===== config.mk =====
export PLATFORM = asap7
export DESIGN_NAME = pc_stack_unit_flat
export DESIGN_NICKNAME = d
export VERILOG_FILES = /design/src/rtl/cpu_pkg.sv /design/src/rtl/pc_stack_unit_if.sv /design/src/rtl/ret_stack.sv /design/src/rtl/pc_stack_unit.sv /design/src/flat_wrapper.sv
export SDC_FILE = /design/constraint.sdc
export NUM_CORES = 1
export LEC_CHECK = 0
export ABC_AREA = 1
export BUFFER_PORTS_ARGS = -buffer_cell BUFx2_ASAP7_75t_R
export CORE_MARGIN = 0.75
export CORE_UTILIZATION = 27
export CORNER = BC
export CTS_CLUSTER_DIAMETER = 30
export DETAILED_ROUTE_END_ITERATION = 8
export GPL_TIMING_DRIVEN = 0
export PLACE_DENSITY = 0.46
export SETUP_SLACK_MARGIN = 20.0
export SKIP_LAST_GASP = 1
export SYNTH_ARGS = -nofsm -noshare
export SYNTH_HDL_FRONTEND = slang
export SYNTH_SLANG_ARGS = --single-unit

===== constraint.sdc =====
# times in ps, capacitances in fF
create_clock -name clk -period 220 [get_ports clk]
set_input_delay 22 -clock clk [delete_from_list [all_inputs] [get_ports clk]]
set_output_delay 22 -clock clk [all_outputs]
set_load 1 [all_outputs]

===== src/rtl/cpu_pkg.sv =====
// Shared CPU definitions: default PC width and return-stack depth, plus the
// next-PC source encoding used by the program-counter unit.
package cpu_pkg;

    localparam int PC_W_DEF  = 10;
    localparam int DEPTH_DEF = 8;

    typedef enum logic [1:0] {
        PCSRC_INC = 2'd0,
        PCSRC_JMP = 2'd1,
        PCSRC_RET = 2'd2
    } pc_src_e;

    function automatic pc_src_e pc_src_sel(input logic s_inc, input logic s_stack_mux);
        if (s_inc) begin
            return PCSRC_INC;
        end
        return s_stack_mux ? PCSRC_RET : PCSRC_JMP;
    endfunction

endpackage


===== src/rtl/pc_stack_unit_if.sv =====
// Sequencing bus between the control unit (master) and the PC/stack unit (slave).
// There is no handshake: controls are sampled every rising edge, one instruction per cycle.
interface pc_stack_unit_if
    import cpu_pkg::*;
#(
    parameter int PC_W  = PC_W_DEF,
    parameter int DEPTH = DEPTH_DEF
);
    localparam int CW = $clog2(DEPTH + 1);

    logic            s_inc;
    logic            s_stack_mux;
    logic            push;
    logic            pop;
    logic [PC_W-1:0] jump_addr;
    logic [PC_W-1:0] pc;
    logic [CW-1:0]   stack_count;
    logic            stack_full;
    logic            stack_empty;
    logic            stack_ovf;
    logic            stack_unf;

    modport master (
        output s_inc, s_stack_mux, push, pop, jump_addr,
        input  pc, stack_count, stack_full, stack_empty, stack_ovf, stack_unf
    );

    modport slave (
        input  s_inc, s_stack_mux, push, pop, jump_addr,
        output pc, stack_count, stack_full, stack_empty, stack_ovf, stack_unf
    );

endinterface


===== src/rtl/ret_stack.sv =====
// Return-address LIFO with combinational top read from the registered array.
// Sticky overflow/underflow flags are built only when STACK_ERR_EN is defined.
module ret_stack
    import cpu_pkg::*;
#(
    parameter int W     = PC_W_DEF,
    parameter int DEPTH = DEPTH_DEF,
    localparam int CW   = $clog2(DEPTH + 1),
    localparam int AW   = $clog2(DEPTH)
) (
    input  logic          clk,
    input  logic          reset,
    input  logic          push_i,
    input  logic          pop_i,
    input  logic [W-1:0]  push_data_i,
    output logic [W-1:0]  top_o,
    output logic [CW-1:0] count_o,
    output logic          full_o,
    output logic          empty_o,
    output logic          ovf_o,
    output logic          unf_o
);

    logic [W-1:0]  mem_q [DEPTH];
    logic [CW-1:0] count_q, count_d;
    logic [CW-1:0] top_idx;
    logic [AW-1:0] wr_idx;
    logic          mem_we;

    assign empty_o = (count_q == '0);
    assign full_o  = (count_q == CW'(DEPTH));
    assign count_o = count_q;
    assign top_idx = count_q - CW'(1);
    assign top_o   = empty_o ? '0 : mem_q[top_idx[AW-1:0]];

    // Push+pop on a non-empty stack overwrites the top in place.
    always_comb begin
        count_d = count_q;
        mem_we  = 1'b0;
        wr_idx  = count_q[AW-1:0];
        if (push_i && pop_i && !empty_o) begin
            mem_we = 1'b1;
            wr_idx = top_idx[AW-1:0];
        end else if (push_i && !full_o) begin
            mem_we  = 1'b1;
            count_d = count_q + CW'(1);
        end else if (pop_i && !push_i && !empty_o) begin
            count_d = count_q - CW'(1);
        end
    end

    always_ff @(posedge clk) begin
        if (reset) begin
            count_q <= '0;
        end else begin
            count_q <= count_d;
        end
    end

    always_ff @(posedge clk) begin
        if (!reset && mem_we) begin
            mem_q[wr_idx] <= push_data_i;
        end
    end

`ifdef STACK_ERR_EN
    logic ovf_evt, unf_evt;
    logic ovf_q, unf_q;

    assign ovf_evt = push_i && !pop_i && full_o;
    assign unf_evt = pop_i && !push_i && empty_o;

    always_ff @(posedge clk) begin
        if (reset) begin
            ovf_q <= 1'b0;
            unf_q <= 1'b0;
        end else begin
            ovf_q <= ovf_q | ovf_evt;
            unf_q <= unf_q | unf_evt;
        end
    end

    assign ovf_o = ovf_q;
    assign unf_o = unf_q;
`else
    assign ovf_o = 1'b0;
    assign unf_o = 1'b0;
`endif

endmodule


===== src/rtl/pc_stack_unit.sv =====
// Program counter register, next-PC mux and return-address stack for the basic CPU.
// Define STACK_ERR_EN to build sticky overflow/underflow flags; otherwise they read 0.
module pc_stack_unit
    import cpu_pkg::*;
#(
    parameter int PC_W  = PC_W_DEF,
    parameter int DEPTH = DEPTH_DEF
) (
    input logic             clk,
    input logic             reset,
    pc_stack_unit_if.slave  bus
);

    logic [PC_W-1:0] pc_q, pc_d;
    logic [PC_W-1:0] pc_plus1;
    logic [PC_W-1:0] stack_top;
    pc_src_e         pc_src;

    // Natural PC_W-bit wrap: the return address of the last word is 0.
    assign pc_plus1 = pc_q + PC_W'(1);
    assign pc_src   = pc_src_sel(bus.s_inc, bus.s_stack_mux);

    always_comb begin
        pc_d = pc_plus1;
        unique case (pc_src)
            PCSRC_INC: pc_d = pc_plus1;
            PCSRC_JMP: pc_d = bus.jump_addr;
            PCSRC_RET: pc_d = stack_top;
            default:   pc_d = pc_plus1;
        endcase
    end

    always_ff @(posedge clk) begin
        if (reset) begin
            pc_q <= '0;
        end else begin
            pc_q <= pc_d;
        end
    end

    assign bus.pc = pc_q;

    ret_stack #(
        .W     (PC_W),
        .DEPTH (DEPTH)
    ) u_ret_stack (
        .clk         (clk),
        .reset       (reset),
        .push_i      (bus.push),
        .pop_i       (bus.pop),
        .push_data_i (pc_plus1),
        .top_o       (stack_top),
        .count_o     (bus.stack_count),
        .full_o      (bus.stack_full),
        .empty_o     (bus.stack_empty),
        .ovf_o       (bus.stack_ovf),
        .unf_o       (bus.stack_unf)
    );

endmodule


===== src/flat_wrapper.sv =====
// flat-port wrapper written by rule: the top's interface ports become plain ports
module pc_stack_unit_flat import cpu_pkg::*;
#(
    parameter int PC_W  = PC_W_DEF,
    parameter int DEPTH = DEPTH_DEF
)
  (clk, reset, bus_s_inc, bus_s_stack_mux, bus_push, bus_pop, bus_jump_addr, bus_pc, bus_stack_count, bus_stack_full, bus_stack_empty, bus_stack_ovf, bus_stack_unf);
  pc_stack_unit_if #(.PC_W(PC_W), .DEPTH(DEPTH)) bus_i ();
  input logic clk;
  input logic reset;
  input wire logic [$bits(bus_i.s_inc)-1:0] bus_s_inc;
  input wire logic [$bits(bus_i.s_stack_mux)-1:0] bus_s_stack_mux;
  input wire logic [$bits(bus_i.push)-1:0] bus_push;
  input wire logic [$bits(bus_i.pop)-1:0] bus_pop;
  input wire logic [$bits(bus_i.jump_addr)-1:0] bus_jump_addr;
  output wire logic [$bits(bus_i.pc)-1:0] bus_pc;
  output wire logic [$bits(bus_i.stack_count)-1:0] bus_stack_count;
  output wire logic [$bits(bus_i.stack_full)-1:0] bus_stack_full;
  output wire logic [$bits(bus_i.stack_empty)-1:0] bus_stack_empty;
  output wire logic [$bits(bus_i.stack_ovf)-1:0] bus_stack_ovf;
  output wire logic [$bits(bus_i.stack_unf)-1:0] bus_stack_unf;
  assign bus_i.s_inc = bus_s_inc;
  assign bus_i.s_stack_mux = bus_s_stack_mux;
  assign bus_i.push = bus_push;
  assign bus_i.pop = bus_pop;
  assign bus_i.jump_addr = bus_jump_addr;
  assign bus_pc = bus_i.pc;
  assign bus_stack_count = bus_i.stack_count;
  assign bus_stack_full = bus_i.stack_full;
  assign bus_stack_empty = bus_i.stack_empty;
  assign bus_stack_ovf = bus_i.stack_ovf;
  assign bus_stack_unf = bus_i.stack_unf;
  pc_stack_unit #(.PC_W(PC_W), .DEPTH(DEPTH)) u_core (.clk(clk), .reset(reset), .bus(bus_i));
endmodule

-- Yosys cells after proc, flatten, opt, wreduce, memory -nomap -nowiden
Memory sizes are Yosys's and may differ from the RTL's.
Index checks and enable logic that the tools add are counted.
W data, S select, Z words.
- register bits after elaboration: 14
- input port bits: 16
- bits in writable memories: 80
- memories: 1
- output and inout bits: 18
- $add $sub $neg: 3
- bitwise logic cells: 1
- mux-type cells: 13
- reduce and logical (&&, ||, !) cells: 13
- equal/unequal tests: 3
- memories (memory ; words ; bits a word ; rd ports ; clocked after Yosys merged registers in ; wr ports ; RTL line ; source):
    u_core.u_ret_stack.mem_q ; 8 ; 10 ; 1 ; 0 ; 1 ; ret_stack.sv:24 ; logic [W-1:0] mem_q [DEPTH];
- operator list (cell ; count):
    $pmux W10 S2 ; 1
    $add A10 B1 Y10 const B ; 1
    $mux W10 ; 1
    $mux W4 ; 2
    $logic_and A1 B1 Y1 ; 6
    $mux W2 ; 3
    $mux W1 ; 5
    $add A4 B1 Y4 const B ; 1
    $eq A4 B4 Y1 const B ; 1
    $logic_not A1 Y1 ; 4
    $logic_not A4 Y1 ; 1
    $sub A4 B1 Y4 const B ; 1
    $mux W3 ; 1
    $eq A2 B1 Y1 const B ; 1
    $eq A2 B2 Y1 const B ; 1
    $reduce_and A2 Y1 ; 1
    $reduce_bool A2 Y1 ; 1
    $not A1 Y1 ; 1

-- Longest topological paths before layout
Gate-level depths: netlist (run 1).
- depth after elaboration: 8
- mapped depth: 10

-- By module
Synthesis (run 1) repeated with hierarchy kept, for this count alone.
- cell total of the unflattened synthesis: 715
- area total of the unflattened synthesis: 93.618 um^2
- by module, submodules not included (module ; cells each ; seq. area each (um^2) ; times used ; area each (um^2)):
    ret_stack ; 630 ; 24.494 ; 1 ; 82.844
    pc_stack_unit ; 85 ; 2.916 ; 1 ; 10.775

-- Worst setup path before layout (run 1)
OpenSTA, ideal clock, no wires.
- path type: flip-flop to flip-flop
- start point: register u_core.u_ret_stack.count_q[0] (netlist: u_core.u_ret_stack.count_o[0])
- end point: memory u_core.u_ret_stack.mem_q[0][0] (netlist name)
- setup slack: 3.2 ps
- stages on the path, launching flop included: 8
- arrival time: 205.0 ps
- cell sequence: DFFHQNx1 BUFx2 INVx1 XOR2x2 NAND2x1 BUFx2 OAI21x1 OAI21x1
- word-level cells in the longest chain between the ends: 8
- elaborated cells between the ends (all ways): 13
- classes of those cells: add/sub (1); eq/ne (1); mux (5); reduce/logical (6)
- RTL lines (item ; RTL line ; source):
    from (decl) ; ret_stack.sv:25 ; logic [CW-1:0] count_q, count_d;
    from (signal assigned) ; ret_stack.sv:56 ; count_q <= count_d;
    $eq A4 B4 Y1 ; ret_stack.sv:31 ; assign full_o = (count_q == CW'(DEPTH));
    $logic_not A1 Y1 ; ret_stack.sv:44 ; end else if (push_i && !full_o) begin
    $logic_and A1 B1 Y1 ; ret_stack.sv:44 ;
    $mux W1 ; ret_stack.sv:44 ;
    $mux W1 ; ret_stack.sv:41 ; if (push_i && pop_i && !empty_o) begin
    $logic_and A1 B1 Y1 ; ret_stack.sv:61 ; if (!reset && mem_we) begin
    $mux W1 ; ret_stack.sv:61 ;
    $mux W1 (implied by the code) ; ret_stack.sv:62 ; mem_q[wr_idx] <= push_data_i;
    to (decl) ; ret_stack.sv:24 ;
Parallel ways exist; a longest one is shown, timed or not.

-- Worst setup path in the final report (run 1)
- start point: register u_core.u_ret_stack.count_q[1] (netlist: u_core.u_ret_stack.count_o[1])
- end point: memory u_core.u_ret_stack.mem_q[6][4] (netlist name)
The elaborated chain is that of the path after synthesis.

==> impl_metrics.yaml, run 1 <==
cells_and_area:
  multiInputGateArea_um2: 46.1
  antennaDiodeCount: 0
  syn_to_final_growth_pct: 25.8
  n_fill_cell: 1346
  layout-drive-gt1-share_pct: 33.0
  layout_common_cells: "170 x OAI21x1, 100 x INVx1, 91 x DFFHQNx1"
  regArea_um2: 27.5
  stdcell_count: 880
  nNetsFinal: 765
  layout_commonest_cell: "OAI21x1"
critical_path:
  arrival_ps: 257
  rr_worst_depth: 11
  cp-start-kind: "flip-flop"
  cp_top_family: "buffers and inverters"
  cpPeakStageDelay_ps: 40
  r2r-end: "u_core.u_ret_stack.mem_q[6][4]$_DFFE_PP_"
  cp-end-kind: "flip-flop"
  reg2reg_from: "u_core.u_ret_stack.count_o[1]$_SDFFE_PP0P_"
  critPathSlowestCell: "DFFHQNx1"
  crit_top_cell: "BUFx6f"
  cp_num_buf_inv: 5
  crit_required_ps: 258
  path_class: "flip-flop to flip-flop"
  rrSetupSlack_ps: 2
  path_cells: "BUFx6f -> NAND2x2 -> BUFx6f -> BUFx6f -> OAI21x1 -> AOI21x1 -> NAND2x2 -> INVx4 -> BUFx6f -> NAND2x2 -> OAI21x1"
  path_max_fanout: 6
routing:
  vias_per_cell: 6.68
  wl_m3_um: 1080
  first_pass_iters: 4
  drcViolationCount: 0
  wl_m4_um: 101
  drt_iter0_drc: 114
  totalWireLength_um: 2100
  routedWlPerCell_um: 2.38
  antenna_left: 0
  wl_m2_um: 887
  num_vias: 5882
floorplanning:
  rows: 63
  fp.coreArea_um2: 290
  start_util_pct: 27.3
  dieArea_um2: 347
  die_h_um: 18.6
  die_w_um: 18.6
  ios: 34
logic_synthesis:
  yosysWarnings: 1
  netlist_area_um2: 79.2
  postSynthCellCount: 618
  seq_area_frac_synth_pct: 34.6
  ys_types: 28
  avgSynthCellArea_um2: 0.128
  synth_top_flop_cell: "DFFHQNx1"
  async_reset_ff_share_pct: 0
  synth-seq-cells: 94
hold_path:
  min_from: "bus_s_inc"
  worstHoldPathType: "primary input to flip-flop"
  holdPathStages: 4
  hold_end: "u_core.bus.pc[7]$_SDFF_PP0_"
power_and_ir_drop:
  irDropWorstVdd_uv: 6630
  power_density_mw_per_mm2: 37200
  leakage_nw: 63.8
clock_network:
  cts_max_level: 3
  clk_path_buf_depth: 2
  clock-sinks: 94
  path_clk_slew_ps: 23
  cts_root_buf: "BUFx4"
  cts_tree: "done"
  clk_latency_ps: 51
  cts_buffers: 9
timing:
  rsz0062_at_grt: "yes"
  relSlewSlack_pct: 68.1
  drv_slew: 0
  post-route-period-util_pct: 99.2
  hold_violations: 0
  setup_viol: 0
  layout_min_cycle_time_ps: 218
  max_freq_ghz: 4.58
  tns_ps: 0
  worst_clock_skew_ps: 3.80
  max_slew.worst_pin.slew_ps: 102
  post-route-worst-setup-slack_ps: 1.82
placed_design:
  dpl_worst_slack_ps: -15.6
  dp.cells: 775
  gp_congestion: 0.536
  place.detailed.hpwl_um: 1450
  place.port_buffers: 30
global_route:
  grt_pass1_wl_um: 3150
  globalRouteOverflowTotal: 0
  grt_pass1_vias: 5290
  grt_max_degree: 18
  grt_usage_pct: 7.66
run_status:
  status: "finished, final reports clean"
job:
  drv_cap: 0
## worst max-delay path by stage
stage	from	to	cells past startpoint
2_1_floorplan	u_core.u_ret_stack.count_o[1]$_SDFFE_PP0P_	u_core.u_ret_stack.mem_q[5][0]$_DFFE_PP_	9
3_3_place_gp	u_core.u_ret_stack.count_o[0]$_SDFFE_PP0P_	u_core.u_ret_stack.mem_q[4][0]$_DFFE_PP_	7
3_5_place_dp	u_core.u_ret_stack.count_o[0]$_SDFFE_PP0P_	u_core.u_ret_stack.mem_q[4][8]$_DFFE_PP_	7
4_1_cts	u_core.u_ret_stack.count_o[0]$_SDFFE_PP0P_	bus_stack_count[0]	4
5_1_grt	u_core.u_ret_stack.count_o[1]$_SDFFE_PP0P_	u_core.u_ret_stack.mem_q[4][8]$_DFFE_PP_	11
6_report	u_core.u_ret_stack.count_o[1]$_SDFFE_PP0P_	u_core.u_ret_stack.mem_q[6][4]$_DFFE_PP_	11
## where the power goes
| group | total [mW] | internal (mW) | switching (mW) |
|---|---|---|---|
| registers | 1.20 | 1.08 | 0.114 |
| clock network | 0.525 | 0.267 | 0.258 |
| logic | 1.98 | 0.775 | 1.21 |
## worst register-to-register path, stage delays in order (launching register included)
cell and delay, ps:
DFFHQNx1 40, BUFx6f 17, NAND2x2 11, BUFx6f 16, BUFx6f 13, OAI21x1 10, AOI21x1 21, NAND2x2 17
INVx4 13, BUFx6f 18, NAND2x2 15, OAI21x1 14
## metrics by stage
| step | area (um^2) | power, mW | hold WS (ps) | utilization, % |
|---|---|---|---|---|
| final | 99.6 | 3.70 | 3.34 | 34.3 |
| after global routing | 99.6 | 3.83 | 2.67 | 34.3 |
| after CTS | 96.1 | 3.60 | 1.60 | 33.1 |
| after detailed placement | 85.2 | 2.87 | 37.9 | 29.4 |
| after global placement | 85.2 | 2.85 | 37.6 | 29.4 |
| after floorplan | 79.3 | 2.63 | 24.5 | - |
## cell families after synthesis
logic type             after synthesis  share of synthesized area, %
XOR/XNOR                            12                          2.43
flip-flops                          94                          34.6
other                                1                        0.0553
AO/OA/AOI/OAI                      263                          39.4
buffers and inverters              144                          9.74
AND/OR/NAND/NOR                    104                          13.7
## timing repair
item / 4_1_cts / 5_1_grt
hold endpoints to repair: 13 / 0
pin swaps: 38 / 35
resized for setup: 77 / 23
cloned: 10 / 0
setup buffers: 32 / 29
setup endpoints to repair: 96 / 97
hold buffers: 18 / 0
## state kept, by name, summed over array words and instances, names as in the netlist
name,count
u_core.bus.pc,10
u_core.u_ret_stack.mem_q,80
u_core.u_ret_stack.count_o,4
## per-layer routing
layer	part of all wire (%)	track usage, %	vias up
M1	-	-	2287
M5	1.2	1.82	0
M7	0	0	-
M4	4.8	0.989	17
M6	0	0	0
M2	42	18.3	3351
M3	52	16.0	227
## synth_stat cells, drive strengths merged (7+ instances only)
cell / n / area share [%]
OAI21: 170 / 25
INV: 112 / 6.3
DFFHQN: 94 / 35
NAND2: 57 / 7.5
AOI21: 37 / 5.5
BUF: 32 / 3.5
AOI22: 25 / 4.6
NOR2: 25 / 3.0
AO21: 13 / 1.4
XOR2: 12 / 2.4
AND2: 11 / 1.3
NAND3: 7 / 1.4
OA21: 7 / 0.90
## layout make-up
cell class | instances | share of cell area (%)
Tie cell | 2 | 0.0878
Timing Repair Buffer | 112 | 10.5
Inverter | 112 | 5.24
Buffer | 32 | 3.92
Tap cell | 126 | 3.69
Clock buffer | 12 | 2.03
Clock inverter | 4 | 0.659
Sequential cell | 94 | 27.6
Multi-Input combinational cell | 386 | 46.3
(Power assumes the default switching activity.)
==> run 2, diff against run 1 <==
CORE_UTILIZATION = 40   (was 27)
PLACE_DENSITY = 0.61   (was 0.46)
==> run 2 against run 1 <==
Against the previous run:
- non-clock buffer count is 21 lower
- via count is 0.58% lower
- sequential power hardly changed
- sequential share of layout area rose by 1.0 points
- critical path depth shrank 2
- combinational power is 4% lower
- clock skew down 0.21 ps
- critical path type unchanged
- critical endpoint is now u_core.u_ret_stack.mem_q[3][3]$_DFFE_PP_
- largest power group unchanged
- highest routed layer unchanged
==> impl_metrics.yaml, run 2 (synthesized netlist as in run 1, its figures left out) <==
critical_path:
  cp-end-kind: "flip-flop"
  r2r-end: "u_core.u_ret_stack.mem_q[3][3]$_DFFE_PP_"
  rr_worst_depth: 9
  crit_required_ps: 258
  arrival_ps: 254
  reg2reg_from: "u_core.u_ret_stack.count_o[0]$_SDFFE_PP0P_"
  path_max_fanout: 7
  cp-start-kind: "flip-flop"
  rrSetupSlack_ps: 4
  path_class: "flip-flop to flip-flop"
global_route:
  globalRouteOverflowTotal: 0
  grt_pass1_vias: 5155
  grt_max_degree: 17
  grt_usage_pct: 9.70
  grt_pass1_wl_um: 2890
floorplanning:
  fp.coreArea_um2: 193
  rows: 51
  dieArea_um2: 242
  die_h_um: 15.6
  start_util_pct: 40.9
  die_w_um: 15.6
  ios: 34
routing:
  routedWlPerCell_um: 2.28
  wl_m3_um: 957
  num_vias: 5848
  first_pass_iters: 3
  top_layer: "M5"
  vias_per_cell: 7.00
  totalWireLength_um: 1900
  wl_m4_um: 136
  antenna_left: 0
  drcViolationCount: 0
  wl_m2_um: 778
  drt_iter0_drc: 92
cells_and_area:
  syn_to_final_growth_pct: 21.3
  nNetsFinal: 744
  layout-drive-gt1-share_pct: 30.4
  largest_register_ff_count: 80
  antennaDiodeCount: 0
  n_fill_cell: 977
  layout_commonest_cell: "OAI21x1"
  top_register: "u_core.u_ret_stack.mem_q"
  layout_common_cells: "170 x OAI21x1, 100 x INVx1, 93 x DFFHQNx1"
clock_network:
  clock-sinks: 94
  clk_path_buf_depth: 2
  clk_latency_ps: 50
  cts_max_level: 3
  path_clk_slew_ps: 22
  cts_tree: "done"
  cts_buffers: 9
  cts_root_buf: "BUFx4"
power_and_ir_drop:
  finalPower_mw: 3.63
  power_density_mw_per_mm2: 37800
  irDropWorstVdd_uv: 7970
  leakage_nw: 61.0
hold_path:
  holdPathStages: 4
  hold_end: "u_core.u_ret_stack.count_o[2]$_SDFFE_PP0P_"
  worstHoldPathType: "primary input to flip-flop"
  min_from: "bus_push"
timing:
  max_freq_ghz: 4.63
  max_slew.worst_pin.slew_ps: 97.4
  hold_violations: 0
  layout_min_cycle_time_ps: 216
  post-route-period-util_pct: 98.1
  rsz0062_at_grt: "yes"
  fin_hold_ws_ps: 2.42
  drv_slew: 0
  relSlewSlack_pct: 69.6
  worst_clock_skew_ps: 3.59
  setup_viol: 0
run_status:
  status: "finished, final reports clean"
placed_design:
  gp_congestion: 0.584
  place.detailed.hpwl_um: 1310
  place.port_buffers: 30
job:
  drv_cap: 0
==> run 2: worst max-delay path by stage <==
stage	startpoint	endpoint	slack (ps)
4_1_cts	u_core.u_ret_stack.count_o[0]$_SDFFE_PP0P_	u_core.u_ret_stack.mem_q[3][4]$_DFFE_PP_	8
3_5_place_dp	u_core.u_ret_stack.count_o[0]$_SDFFE_PP0P_	u_core.u_ret_stack.mem_q[4][0]$_DFFE_PP_	-13
2_1_floorplan	u_core.u_ret_stack.count_o[1]$_SDFFE_PP0P_	u_core.u_ret_stack.mem_q[5][0]$_DFFE_PP_	8
5_1_grt	u_core.u_ret_stack.count_o[0]$_SDFFE_PP0P_	u_core.u_ret_stack.mem_q[3][1]$_DFFE_PP_	0.7
6_report	u_core.u_ret_stack.count_o[0]$_SDFFE_PP0P_	u_core.u_ret_stack.mem_q[3][3]$_DFFE_PP_	4
3_3_place_gp	u_core.u_ret_stack.count_o[0]$_SDFFE_PP0P_	u_core.u_ret_stack.mem_q[4][0]$_DFFE_PP_	-10
==> run 2: metrics by stage <==
stage               util, %  cell area, um^2  instances  TNS [ps]  worst slack [ps]
global placement       43.7             84.5        751      -636             -9.98
CTS                    48.4             93.6        816         0              8.47
floorplan                 -             79.3        619         0              8.25
global route           49.7             96.0        835         0             0.697
detailed placement     43.7             84.5        751      -720             -12.5
finish                 49.7             96.0        835         0              4.11
==> run 2: critical path, cell delays in order (launching register included) <==
cell and delay [ps]:
DFFHQNx2 54, AND2x4 23, AOI21x1 21, BUFx6f 20, NAND2x2 8, NAND2x2 16
NOR2x2 20, NAND2x2 9, BUFx6f 17, OAI21x1 9
==> run 2: layout make-up <==
cell class	count	area (um^2)	share of cell area [%]
well taps	102	2.97	3.10
inverters	112	5.22	5.44
plain buffers	32	3.83	3.99
repair buffers	91	7.83	8.15
tie cells	2	0.0875	0.0911
multi-input cells	386	45.9	47.8
flip-flops and latches	94	27.4	28.6
clock inverters	3	0.496	0.516
clock buffers	13	2.26	2.35
==> run 2: where the power goes <==
part	total (mW)	switching [mW]	internal, mW	leakage [nW]
Sequential	1.20	0.115	1.08	15.3
Clock	0.534	0.244	0.290	2.28
Combinational	1.90	1.18	0.718	43.4
Total	3.63	1.54	2.09	61.0
==> run 2: layer usage <==
layer / up-vias / GRT usage [%]
M2: 3265 / 23.1
M5: 0 / 2.03
M7: - / 0
M1: 2245 / -
M4: 34 / 1.74
M6: 0 / 0
M3: 304 / 20.0
==> run 2: repair_timing <==
action | in CTS | in global routing
endpoints found under the setup margin | 95 | 90
hold buffers | 18 | 0
setup buffers | 20 | 19
hold endpoints to repair | 13 | 0
gates resized for setup | 69 | 19
gates cloned | 11 | 0
pin swaps | 30 | 39
